**config.mk**
```make
export PLATFORM = asap7
export DESIGN_NAME = key_load_ctrl
export DESIGN_NICKNAME = d
export VERILOG_FILES = /design/src/rtl/key_load_ctrl.sv
export SDC_FILE = /design/constraint.sdc
export NUM_CORES = 1
export LEC_CHECK = 0
export BUFFER_PORTS_ARGS = -buffer_cell BUFx4_ASAP7_75t_R
export CORE_UTILIZATION = 50
export CORNER = BC
export DETAILED_ROUTE_END_ITERATION = 16
export PLACE_DENSITY_LB_ADDON = 0.08
export SLEW_MARGIN = 20
export SYNTH_ARGS = -nofsm -noshare
export SYNTH_HDL_FRONTEND = slang
export SYNTH_SLANG_ARGS = --single-unit
```
**constraint.sdc**
```tcl
# times in ps, capacitances in fF
create_clock -name CLK -period 200 [get_ports CLK]
set_input_delay 20 -clock CLK [delete_from_list [all_inputs] [get_ports CLK]]
set_output_delay 20 -clock CLK [all_outputs]
set_load 10 [all_outputs]
```
**src/rtl/key_load_ctrl.sv**
```systemverilog
`default_nettype none
// ============================================================================
// Module      : key_load_ctrl
// Description : Word-serial loader for a logic-locked core's key. It publishes
//               KEY and enables the core only after a complete load. Defining
//               KEYCTL_CHECK_EN adds a trailing XOR-checksum beat before the
//               key is accepted.
// Revision    : 1.0 - initial release
// ============================================================================
module key_load_ctrl #(
    parameter int KEY_W  = 64,
    parameter int WORD_W = 8
) (
    input  logic              CLK,
    input  logic              RN,
    input  logic              START,
    input  logic              CLEAR_KEY,
    input  logic [WORD_W-1:0] S_DATA,
    input  logic              S_VALID,
    output logic              S_READY,
    output logic [KEY_W-1:0]  KEY,
    output logic              KEY_VALID,
    output logic              CORE_EN,
    output logic              BUSY,
    output logic              ERR
);

    localparam int c_beats = KEY_W / WORD_W;
    localparam int c_cnt_w = (c_beats > 1) ? $clog2(c_beats) : 1;
    localparam logic [c_cnt_w-1:0] c_last = c_cnt_w'(c_beats - 1);

    typedef enum logic [2:0] {
        ST_IDLE  = 3'd0,
        ST_LOAD  = 3'd1,
        ST_CHECK = 3'd2,
        ST_DONE  = 3'd3,
        ST_ERROR = 3'd4
    } state_t;

    state_t             r_state;
    logic [c_cnt_w-1:0] r_cnt;
    logic [KEY_W-1:0]   r_shadow;
    logic [KEY_W-1:0]   r_key;
    logic [KEY_W-1:0]   w_shadow_nxt;
    logic               w_beat;
`ifdef KEYCTL_CHECK_EN
    logic [WORD_W-1:0]  r_chk;
`endif

    // Shadow including the word accepted this cycle, so DONE sees the full key.
    always_comb begin
        w_shadow_nxt = r_shadow;
        w_shadow_nxt[int'(r_cnt)*WORD_W +: WORD_W] = S_DATA;
    end

    assign w_beat = S_VALID & S_READY;

    always_ff @(posedge CLK) begin
        if (!RN) begin
            r_state  <= ST_IDLE;
            r_cnt    <= '0;
            r_shadow <= '0;
            r_key    <= '0;
`ifdef KEYCTL_CHECK_EN
            r_chk    <= '0;
`endif
        end else if (CLEAR_KEY) begin
            r_state  <= ST_IDLE;
            r_cnt    <= '0;
            r_shadow <= '0;
            r_key    <= '0;
`ifdef KEYCTL_CHECK_EN
            r_chk    <= '0;
`endif
        end else begin
            case (r_state)
                ST_LOAD: begin
                    if (w_beat) begin
                        r_shadow <= w_shadow_nxt;
`ifdef KEYCTL_CHECK_EN
                        r_chk    <= r_chk ^ S_DATA;
`endif
                        if (r_cnt == c_last) begin
`ifdef KEYCTL_CHECK_EN
                            r_state <= ST_CHECK;
`else
                            r_state <= ST_DONE;
                            r_key   <= w_shadow_nxt;
`endif
                        end else begin
                            r_cnt <= r_cnt + 1'b1;
                        end
                    end
                end
`ifdef KEYCTL_CHECK_EN
                ST_CHECK: begin
                    if (w_beat) begin
                        if (S_DATA == r_chk) begin
                            r_state <= ST_DONE;
                            r_key   <= r_shadow;
                        end else begin
                            r_state <= ST_ERROR;
                        end
                    end
                end
`endif
                ST_IDLE, ST_DONE, ST_ERROR: begin
                    // Any (re)load starts from a clean slate; the core loses its key at once.
                    if (START) begin
                        r_state  <= ST_LOAD;
                        r_cnt    <= '0;
                        r_shadow <= '0;
                        r_key    <= '0;
`ifdef KEYCTL_CHECK_EN
                        r_chk    <= '0;
`endif
                    end
                end
                default: begin
                    r_state <= ST_IDLE;
                    r_key   <= '0;
                end
            endcase
        end
    end

    assign KEY       = r_key;
    assign S_READY   = (r_state == ST_LOAD) || (r_state == ST_CHECK);
    assign BUSY      = (r_state == ST_LOAD) || (r_state == ST_CHECK);
    assign KEY_VALID = (r_state == ST_DONE);
    assign CORE_EN   = (r_state == ST_DONE);
`ifdef KEYCTL_CHECK_EN
    assign ERR       = (r_state == ST_ERROR);
`else
    assign ERR       = 1'b0;
`endif

endmodule
`default_nettype wire
```
==> summary.txt, run 1 <==
Run status
  • Status: finished, final reports clean

Final layout
  • Area growth syn-to-layout: 18.6%
  • Final Cell Area: 110 um^2
  • Share of post-route cells with drive strength above 1: 0.490
  • Multi-input logic area: 45.8 um^2
  • Sequential Area: 36.8 um^2
  • Share of the core filled with cells: 0.602
  • Fill cells: 953
  • Ant diodes: 0
  • Cell Count, Final, Fillers Out: 958
  • Final #Nets: 858

Die
  • Die Area: 244 um^2
  • Die W: 15.6 um
  • Top Ports: 82
  • Core Region: 183 um^2
  • Starting Density: 0.507
  • Num rows: 50
  • Height of the die: 15.6 um

Placed design
  • Port Buffers: 80
  • Placed insts: roughly 910
  • Placed standard-cell area: between 100 and 150 um^2
  • GP Congestion: 0.541
  • Pre-CTS setup slack: roughly 0.94 ps
  • DP HPWL: 1.31 mm

Worst setup path
  • Required @ worst endpoint: about 250 ps
  • Max FO, Critical Path: 31
  • Startpoint types: flop
  • Crit path kind: flop to flop
  • Crit end category: flop
  • WP data arrival: 251 ps

Route
  • Detail Route Antenna Nets: 0
  • Vias per Instance: 6.97
  • 1st-iter DRT viols: 176
  • Total number of vias: 6,677
  • DRC: 0
  • DR WL/cell: 2.03 um
  • Drt first pass iters: 4
  • Total length of routed wires: 1.94 mm

GRT
  • GRT Overall Usage: 0.0984
  • Pin count of the biggest net entering global routing: 51
  • Vias in the first global route: 6,341
  • Remaining Overflow, GRT: 0
  • First-pass GRT wire length: 3.09 mm

STA
  • Slew Viols, Final: 0
  • Setup_tns: 0 ps
  • Setup WS post-layout: around 2.6 ps
  • Final hold viol count: 0
  • Post-layout min period: 197 ps
  • Setup Skew: between 3 and 4 ps
  • Final worst-path cycle share: 0.987
  • Final setup fails: 0
  • RSZ-0062 raised after global routing: true
  • Worst hold slack: between 3 and 4 ps
  • Worst Tran Pin Value: around 76 ps
  • F_max: 5070 MHz
  • Slew headroom: 0.761

Synth
  • Synth warn: 1
  • Gate Count Post-Synth: 761
  • Share of the synthesized area in the top cell type: 0.396
  • Area leader, netlist: DFFHQNx1
  • Top cells by area, synth: DFFHQNx1, OA21x2, AND2x2
  • Synth cell types: 33
  • Synth Register Bits: 126
  • Avg Cell Area, Syn: 0.122 um^2
  • Net count after synthesis: 774
  • Sequential cell area fraction in the yosys report: 0.396
  • Synthesized area: 92.9 um^2

Pwr
  • Leakage: between 80 and 90 nW
  • Tot Pwr: around 2.3 mW
  • Max VDD drop: ~9.7 mV
  • Cell Pwr Density: between 20,000 and 25,000 mW/mm^2

Min path
  • Hold Crit Class: input port to flop

Clocking
  • Clk sink count: 126
  • TritonCTS Buffers: 17
  • Worst-Skew Late Latency: between 60 and 70 ps
  • H-tree depth: 4
  • Max clock buf depth: 2
  • CTS tree: done
  • Root Driver: BUFx4
  • Clock transition at path regs: 11 ps

Job
  • MaxCap Viol Count: 0
-- final timing paths --
kind / start / endpoint / slack [ps] / cells after the start
max: r_state[1] / KEY[29] / 3 / 6
min: S_DATA[6] / r_shadow[22] / 4 / 4
max reg2reg: r_state[1] / KEY[29] / 3 / 6
min reg2reg: KEY[57] / KEY[57] / 45 / 2
-- worst max-delay path, cell delays in order (launching register included) --
cell and delay (ps):
DFFHQNx2 45, BUFx3 21, AND3x2 28, AND3x1 26
BUFx6f 19, OA211x2 25, AO21x1 12
-- repair_timing --
action	4_1_cts	5_1_grt
cloned	0	0
setup buffers	4	1
pin swaps	1	1
hold buffers	10	4
endpoints found under the setup margin	2	30
resized for setup	4	8
endpoints found under the hold margin	24	4
-- cell families (layout without fill, tap and decap cells) --
logic type                 after synthesis  in the layout  synth area share
xor gates and xnor gates                 1              1           0.00173
and+or+nand+nor                        234            234             0.231
buffers and inverters                  178            275             0.111
AOI/OAI and AO/OA                      220            220             0.258
adders and majority gates                1              1           0.00141
DFF                                    126            126             0.396
other                                    1              1          0.000471
-- sequential cells by signal, summed over array words and instances (netlist names) --
| register | flops |
|---|---|
| KEY | 64 |
| r_shadow | 57 |
| r_cnt | 3 |
| r_state | 2 |
-- metal layers --
metal | vias to the layer above | wire length (um) | GRT usage
M6 | 0 | 0 | 0
M3 | 344 | 953 | 0.199
M4 | 56 | 167 | 0.0324
M5 | 0 | 40 | 0.0233
M7 | - | 0 | 0
M1 | 2672 | - | -
M2 | 3605 | 780 | 0.224
-- cell usage in the layout (no fill, tap or decap), types with 2 or more instances in the layout --
master,count
INVx2,4
OR3x1,4
INVx1,105
OA211x2,35
BUFx12,3
BUFx4,78
AND4x2,2
OR2x2,27
AND2x2,67
AO32x1,9
DFFHQNx2,3
AO21x1,54
AND4x1,15
DFFHQNx1,123
OA21x2,94
NOR3x2,2
BUFx2,16
NOR2x1,19
BUFx10,16
AND5x1,2
BUFx6f,11
NOR2x2,2
NAND2x1,36
BUFx3,28
AO22x1,2
BUFx24,3
OA31x2,12
AOI21x1,12
AND3x1,54
BUFx4f,6
INVx3,3
-- cells in the mapped netlist --
cell type and n:
AO22x1 2, AND3x1 55, BUFx6f 5, TIELOx1 1
NOR2x2 1, AND5x1 2, NOR3x2 2, AO21x1 54
DFFHQNx1 126, OA31x2 12, AND2x2 67, XOR2x2 1
AOI21x1 12, OA211x2 35, BUFx2 57, AO32x1 9
BUFx3 6, NAND2x1 36, OR2x6 1, AND3x4 1
OA21x2 94, OAI21x1 1, OR4x1 1, INVx1 105
OR3x1 4, AO21x2 1, MAJx2 1, BUFx4f 1
AND4x2 1, NOR2x1 20, AND4x1 16, INVx2 4
OR2x2 27
-- area by class of cell --
class / instances / share of cell area
inverter: 109 / 0.0438
tie: 1 / 0.000397
clock buffer: 28 / 0.0534
clock inverter: 4 / 0.00291
tap: 100 / 0.0265
timing repair buffer: 134 / 0.123
multi-input combinational: 456 / 0.416
sequential: 126 / 0.334
-- power breakdown --
| part | switching (mW) | internal, mW | leakage, nW |
|---|---|---|---|
| Sequential | 0.00102 | 0.954 | 20.9 |
| Combinational | 0.0883 | 0.0456 | 55.1 |
| Clock | 0.410 | 0.831 | 5.84 |
| Total | 0.499 | 1.83 | 81.9 |
Note: power is estimated with default switching activity, not from simulation.
==> inputs of run 2 (changes only) <==
--- a/config.mk
+++ b/config.mk
@@ -5,7 +5,7 @@
 export SDC_FILE = /design/constraint.sdc
 export NUM_CORES = 1
 export LEC_CHECK = 0
-export BUFFER_PORTS_ARGS = -buffer_cell BUFx4_ASAP7_75t_R
+export BUFFER_PORTS_ARGS = -buffer_cell BUFx3_ASAP7_75t_R
 export CORE_UTILIZATION = 50
 export CORNER = BC
 export DETAILED_ROUTE_END_ITERATION = 16
==> run 2 against run 1 <==
The run now ends with setup timing unresolved. Sequential power hardly changed. Flip-flop and latch count stayed put. Critical path depth is 2 lower. Clock skew is 0.19 ps lower. Register-to-register slack better by 2 ps. Routed wire length is 0.93% higher. Total power is 1.4% higher. Core utilization is 0.19 points lower. Largest cell class unchanged. Largest power group unchanged.
==> summary.txt, run 2 (synthesis gave the netlist of run 1 again) <==
Placed design
  • Placed insts: 908 (unchanged)
  • DP HPWL: 1.30 mm (was 1.31 mm)
  • GP Congestion: 0.529 (was 0.541)
  • Port Buffers: 80 (unchanged)

Min path
  • Hold_sp: S_DATA[0] (was S_DATA[6])
  • Worst hold endpoint: r_shadow[48] (was r_shadow[22])
  • Hold Path Depth: 4 (unchanged)
  • Hold Crit Class: input port to flop (unchanged)

Clocking
  • H-tree depth: 4 (unchanged)
  • TritonCTS Buffers: 17 (unchanged)
  • Root Driver: BUFx4 (unchanged)
  • Clock transition at path regs: 11 ps (about the same)
  • Worst-Skew Late Latency: 61 ps (was 62 ps)
  • Clk sink count: 126 (unchanged)
  • Max clock buf depth: 2 (unchanged)
  • CTS tree: done (unchanged)

Pwr
  • Internal power: 1.86 mW (was 1.83 mW)
  • Leakage: 82.3 nW (was 81.9 nW)
  • NetSw: 502 uW (was 499 uW)
  • Tot Pwr: 2.36 mW (was 2.33 mW)
  • Logic pwr share: 0.058 (was 0.057)
  • Sw frac: 0.212 (was 0.214)
  • Max VDD drop: 7.05 mV (was 9.66 mV)
  • Cell Pwr Density: 21,500 mW/mm^2 (was 21,200 mW/mm^2)
  • Reg power frac: 0.404 (was 0.410)
  • Clk pwr share: 0.538 (was 0.533)

Run status
  • Status: complete, but fails checks (was finished, final reports clean)
  • Failing checks: setup timing

Route
  • Detail Route Antenna Nets: 0 (unchanged)
  • Drt first pass iters: 3 (was 4)
  • 1st-iter DRT viols: 114 (was 176)
  • DR WL/cell: 2.03 um (about the same)
  • Total length of routed wires: 1.96 mm (was 1.94 mm)
  • Total number of vias: 6,750 (was 6,677)
  • Vias per Instance: 7.00 (was 6.97)
  • DRC: 0 (unchanged)

GRT
  • Vias in the first global route: 6,215 (was 6,341)
  • Remaining Overflow, GRT: 0 (unchanged)
  • GRT Overall Usage: 0.0987 (was 0.0984)
  • First-pass GRT wire length: 3.10 mm (was 3.09 mm)
  • Pin count of the biggest net entering global routing: 49 (was 51)

Die
  • Top Ports: 82 (unchanged)
  • Height of the die: 15.6 um (unchanged)
  • Die Area: 244 um^2 (unchanged)
  • Num rows: 50 (unchanged)
  • Core Region: 183 um^2 (unchanged)
  • Starting Density: 0.507 (unchanged)
  • Die W: 15.6 um (unchanged)

Final layout
  • Area growth syn-to-layout: 18.2% (was 18.6%)
  • Commonest non-fill, non-tap cells in the layout: DFFHQNx1, BUFx3, INVx1 (was DFFHQNx1, INVx1, OA21x2)
  • Cell Count, Final, Fillers Out: 964 (was 958)
  • Ant diodes: 0 (unchanged)
  • Share of post-route cells with drive strength above 1: 0.493 (was 0.490)
  • Max FFs per register: 64 (unchanged)
  • Final #Nets: 865 (was 858)
  • Share of the core filled with cells: 0.600 (was 0.602)
  • Commonest non-fill, non-tap cell in the layout: DFFHQNx1 (unchanged)

Worst setup path
  • Crit end category: primary output (was flop)
  • Largest stage delay, worst path: 45 ps (about the same)
  • Crit-path cells: BUFx6f, XOR2x2, BUFx6f, BUFx12f (was BUFx3, AND3x2, AND3x1, BUFx6f, OA211x2, AO21x1)
  • Crit path top cell by count: BUFx6f
  • Crit path max-delay family: buffers and inverters (was simple AND/OR/NAND/NOR gates)
  • R2R depth: 7 (was 6)
  • Reg-to-reg startpoint: r_state[1] (unchanged)
  • Reg2reg setup slack: 4 ps (was 3 ps)
  • WP buf/inv: 3 (was 2)
  • Max FO, Critical Path: 4 (was 31)
  • Startpoint types: flop (unchanged)
  • WP data arrival: 183 ps (was 251 ps)
  • Crit path kind: flop to primary output (was flop to flop)
  • Crit path depth: 4 (was 6)
  • Required @ worst endpoint: 180 ps (was 254 ps)
  • Slowest cell on the critical path: DFFHQNx2 (unchanged)
  • FF-to-FF End: KEY[41] (was KEY[29])

STA
  • Slew headroom: 0.767 (was 0.761)
  • Post-layout min period: 203 ps (was 197 ps)
  • Slew Viols, Final: 0 (unchanged)
  • Worst Tran Pin Value: 74.4 ps (was 76.5 ps)
  • RSZ-0062 raised after global routing: true (unchanged)
  • Setup WS post-layout: -2.82 ps (was 2.57 ps)
  • Final setup fails: 1 (was 0)
  • Final hold viol count: 0 (unchanged)
  • Final worst-path cycle share: 1.01 (was 0.987)
  • Setup Skew: 3.64 ps (was 3.83 ps)
  • F_max: 4930 MHz (was 5070 MHz)

Job
  • MaxCap Viol Count: 0 (unchanged)
[run 2: cell types whose count changed in the layout (fill, tap and decap cells not counted), sizes merged]
cell and change:
BUF +6
[run 2: worst max-delay path by stage]
stage          slack, ps  endpoint        from
2_1_floorplan       -0.9   KEY[24]  r_state[0]
6_report              -3   S_READY  r_state[1]
3_3_place_gp           2   KEY[25]  r_state[0]
4_1_cts               -5   S_READY  r_state[1]
5_1_grt              -10   S_READY  r_state[1]
3_5_place_dp          -2   KEY[25]  r_state[0]
[run 2: area by class of cell]
cell class                      instances  area, um^2
Multi-Input combinational cell        456        45.9
Sequential cell                       126        36.8
Timing Repair Buffer                  141        12.9
Tap cell                              100        2.92
Clock inverter                          4       0.292
Inverter                              109        4.83
Tie cell                                1      0.0437
Clock buffer                           27        6.05
Fill cell                             966        73.2
[run 2: worst min-delay path: stages]
cell and delay, ps:
BUFx2 10, BUFx3 19, NAND2x1 14, AOI21x1 7
[run 2: per-stage QoR]
| step | area, um^2 | setup TNS [ps] | setup slack, ps | hold WS [ps] |
|---|---|---|---|---|
| 2_1_floorplan | 92.9 | -17.7 | -0.878 | 28.4 |
| 3_3_place_gp | 101 | 0 | 1.71 | 45.1 |
| 3_5_place_dp | 101 | -8.88 | -1.77 | 45.0 |
| 4_1_cts | 110 | -4.92 | -4.92 | 0.263 |
| 5_1_grt | 110 | -11.5 | -9.58 | 0.112 |
| 6_report | 110 | -2.82 | -2.82 | 1.50 |
[run 2: repair_timing]
action,CTS,global route
setup endpoints to repair,10,37
hold buffers,20,0
setup buffers,5,0
gates resized for setup,10,5
endpoints found under the hold margin,40,0
pin swaps,1,1
[run 2: power groups by stage]
| stage | clock, mW | combinational [mW] | sequential [mW] |
|---|---|---|---|
| CTS | 1.28 | 0.136 | 0.955 |
| global placement | 0 | 0.123 | 0.984 |
| global route | 1.32 | 0.141 | 0.954 |
| floorplan | 0 | 0.101 | 0.985 |
| finish | 1.27 | 0.136 | 0.955 |
| detailed placement | 0 | 0.123 | 0.984 |
[run 2: metal layers]
| metal | vias up | global-route usage | wire length (um) | part of all wire |
|---|---|---|---|---|
| M1 | 2685 | - | - | - |
| M7 | - | 0 | 0 | 0 |
| M3 | 342 | 0.198 | 952 | 0.49 |
| M2 | 3663 | 0.226 | 775 | 0.40 |
| M4 | 60 | 0.0290 | 180 | 0.092 |
| M6 | 0 | 0 | 0 | 0 |
| M5 | 0 | 0.0280 | 49 | 0.025 |
==> inputs of run 3 (changes only) <==
--- a/config.mk
+++ b/config.mk
@@ -6,7 +6,7 @@
 export NUM_CORES = 1
 export LEC_CHECK = 0
 export BUFFER_PORTS_ARGS = -buffer_cell BUFx3_ASAP7_75t_R
-export CORE_UTILIZATION = 50
+export CORE_UTILIZATION = 45
 export CORNER = BC
 export DETAILED_ROUTE_END_ITERATION = 16
 export PLACE_DENSITY_LB_ADDON = 0.08
==> run 3 against run 2 <==
The run now ends clean. Combinational power barely moved. Die area increased by 9.7%. Routed wire length up 3.5%. Clock-buffer cell count unchanged. Flip-flop and latch count unchanged. Clock power grew 4%. Final area grew 0.58%. First-iteration DRC count rose by 32%. Critical path type is now flop to flop.
==> summary.txt, run 3 (synthesis gave the netlist of run 1 again) <==
Die
  • Num rows: 52 (was 50)
  • Starting Density: 0.462 (was 0.507)
  • Height of the die: 16.4 um (was 15.6 um)
  • Top Ports: 82 (unchanged)
  • Die W: 16.4 um (was 15.6 um)
  • Core Region: 201 um^2 (was 183 um^2)
  • Die Area: 268 um^2 (was 244 um^2)

Route
  • DRC: 0 (unchanged)
  • Drt first pass iters: 4 (was 3)
  • DR WL/cell: 2.08 um (was 2.03 um)
  • Total length of routed wires: 2.03 mm (was 1.96 mm)
  • 1st-iter DRT viols: 150 (was 114)
  • Detail Route Antenna Nets: 0 (unchanged)
  • Total number of vias: 6,708 (was 6,750)
  • Vias per Instance: 6.88 (was 7.00)

Worst setup path
  • Startpoint types: flop (unchanged)
  • Largest stage delay, worst path: 56 ps (was 45 ps)
  • Crit-path cells: NOR3x2, AND4x2, NOR2x2, BUFx6f, AND3x1, OR2x2 (was BUFx6f, XOR2x2, BUFx6f, BUFx12f)
  • Max FO, Critical Path: 17 (was 4)
  • WP data arrival: 251 ps (was 183 ps)
  • Required @ worst endpoint: 256 ps (was 180 ps)
  • Crit path kind: flop to flop (was flop to primary output)
  • Crit end category: flop (was primary output)
  • Slowest cell on the critical path: DFFHQNx1 (was DFFHQNx2)

Final layout
  • Max FFs per register: 64 (unchanged)
  • Area growth syn-to-layout: 18.9% (was 18.2%)
  • Share of the core filled with cells: 0.550 (was 0.600)
  • Final Cell Area: 110 um^2 (about the same)
  • Share of post-route cells with drive strength above 1: 0.494 (was 0.493)
  • Final #Nets: 871 (was 865)
  • Commonest non-fill, non-tap cell in the layout: DFFHQNx1 (unchanged)
  • Commonest non-fill, non-tap cells in the layout: DFFHQNx1, BUFx3, INVx1 (unchanged)
  • Ant diodes: 0 (unchanged)

Pwr
  • Leakage: 83.0 nW (was 82.3 nW)
  • Max VDD drop: 6.87 mV (was 7.05 mV)
  • Cell Pwr Density: 21,900 mW/mm^2 (was 21,500 mW/mm^2)

STA
  • Setup Skew: 5.89 ps (was 3.64 ps)
  • Slew headroom: 0.742 (was 0.767)
  • Post-layout min period: 195 ps (was 203 ps)
  • Final hold viol count: 0 (unchanged)
  • Worst Tran Pin Value: 82.7 ps (was 74.4 ps)
  • F_max: 5120 MHz (was 4930 MHz)
  • Slew Viols, Final: 0 (unchanged)
  • Final setup fails: 0 (was 1)
  • Setup_tns: 0 ps (was -2.82 ps)
  • RSZ-0062 raised after global routing: true (unchanged)
  • Final worst-path cycle share: 0.976 (was 1.01)

Clocking
  • Max clock buf depth: 2 (unchanged)
  • Worst-Skew Late Latency: 64 ps (was 61 ps)
  • Root Driver: BUFx4 (unchanged)
  • H-tree depth: 4 (unchanged)
  • CTS tree: done (unchanged)
  • Clock transition at path regs: 12 ps (was 11 ps)
  • Clk sink count: 126 (unchanged)
  • TritonCTS Buffers: 17 (unchanged)

GRT
  • GRT Overall Usage: 0.0939 (was 0.0987)
  • Remaining Overflow, GRT: 0 (unchanged)
  • First-pass GRT wire length: 3.20 mm (was 3.10 mm)
  • Pin count of the biggest net entering global routing: 52 (was 49)
  • Vias in the first global route: 6,367 (was 6,215)

Placed design
  • GP Congestion: 0.548 (was 0.529)
  • Placed standard-cell area: 102 um^2 (was 101 um^2)
  • DP HPWL: 1.36 mm (was 1.30 mm)
  • Port Buffers: 80 (unchanged)

Min path
  • Hold Crit Class: input port to flop (unchanged)

Run status
  • Status: finished, final reports clean (was complete, but fails checks)

Job
  • MaxCap Viol Count: 0 (unchanged)
run 3: cell types whose count changed in the layout (fill, tap and decap cells not counted), moves of 2 or more:
cell      previous run  this run
BUFx2               20        23
INVx6                0         2
DFFHQNx2             3         1
INVx5                0         3
BUFx6f              12        14
BUFx4f               4         2
BUFx12               2         5
DFFHQNx1           123       125
BUFx3              107       110
INVx3                4         0
run 3: worst max-delay path, delay by kind of cell, from the launching register on:
family	cells	cell delay (ps)
flops	1	56
buf+inv	1	20
simple gates	5	106
run 3: final cells by class:
| class | instances | area, um^2 |
|---|---|---|
| clock inverter | 5 | 0.539 |
| tap | 104 | 3.03 |
| multi-input combinational | 456 | 45.8 |
| inverter | 109 | 4.83 |
| timing repair buffer | 147 | 13.3 |
| sequential | 126 | 36.8 |
| clock buffer | 27 | 6.08 |
| tie | 1 | 0.0437 |
| fill | 1019 | 90.5 |
run 3: timing repair:
action / in CTS / in global routing
hold buffers: 18 / 5
endpoints found under the setup margin: 2 / 5
hold endpoints to repair: 32 / 6
setup buffers: 2 / 2
pin swaps: 1 / 1
gates cloned: 0 / 0
resized for setup: 4 / 2
run 3: final timing paths:
kind | startpoint | end | slack [ps] | cells past startpoint
setup / recovery | r_cnt[1] | KEY[2] | 5 | 6
hold / removal | S_DATA[0] | r_shadow[48] | 3 | 4
setup reg to reg | r_cnt[1] | KEY[2] | 5 | 6
hold reg to reg | KEY[57] | KEY[57] | 45 | 2
run 3: metal layers:
metal	up-vias	wire length, um	GRT usage
M7	-	0	0
M6	0	0	0
M5	0	47	0.0216
M4	56	151	0.0301
M3	321	992	0.190
M2	3632	834	0.215
M1	2699	-	-
run 3: where the power goes:
part           switching (mW)  leakage [nW]  internal [mW]  total, mW
Combinational          0.0899          55.8         0.0457      0.136
Sequential            0.00114          20.8          0.954      0.955
Clock                   0.439          6.33          0.883       1.32
run 3: per-stage QoR:
stage | hold WS (ps) | worst slack (ps) | total power [mW] | std cells
finish | 2.99 | 4.87 | 2.41 | 975
global route | 0.118 | -1.19 | 2.46 | 975
CTS | 0.0250 | 1.04 | 2.42 | 968
detailed placement | 44.3 | 5.21 | 1.11 | 916
global placement | 44.7 | 5.87 | 1.11 | 916
floorplan | 28.4 | -0.878 | 1.09 | 761
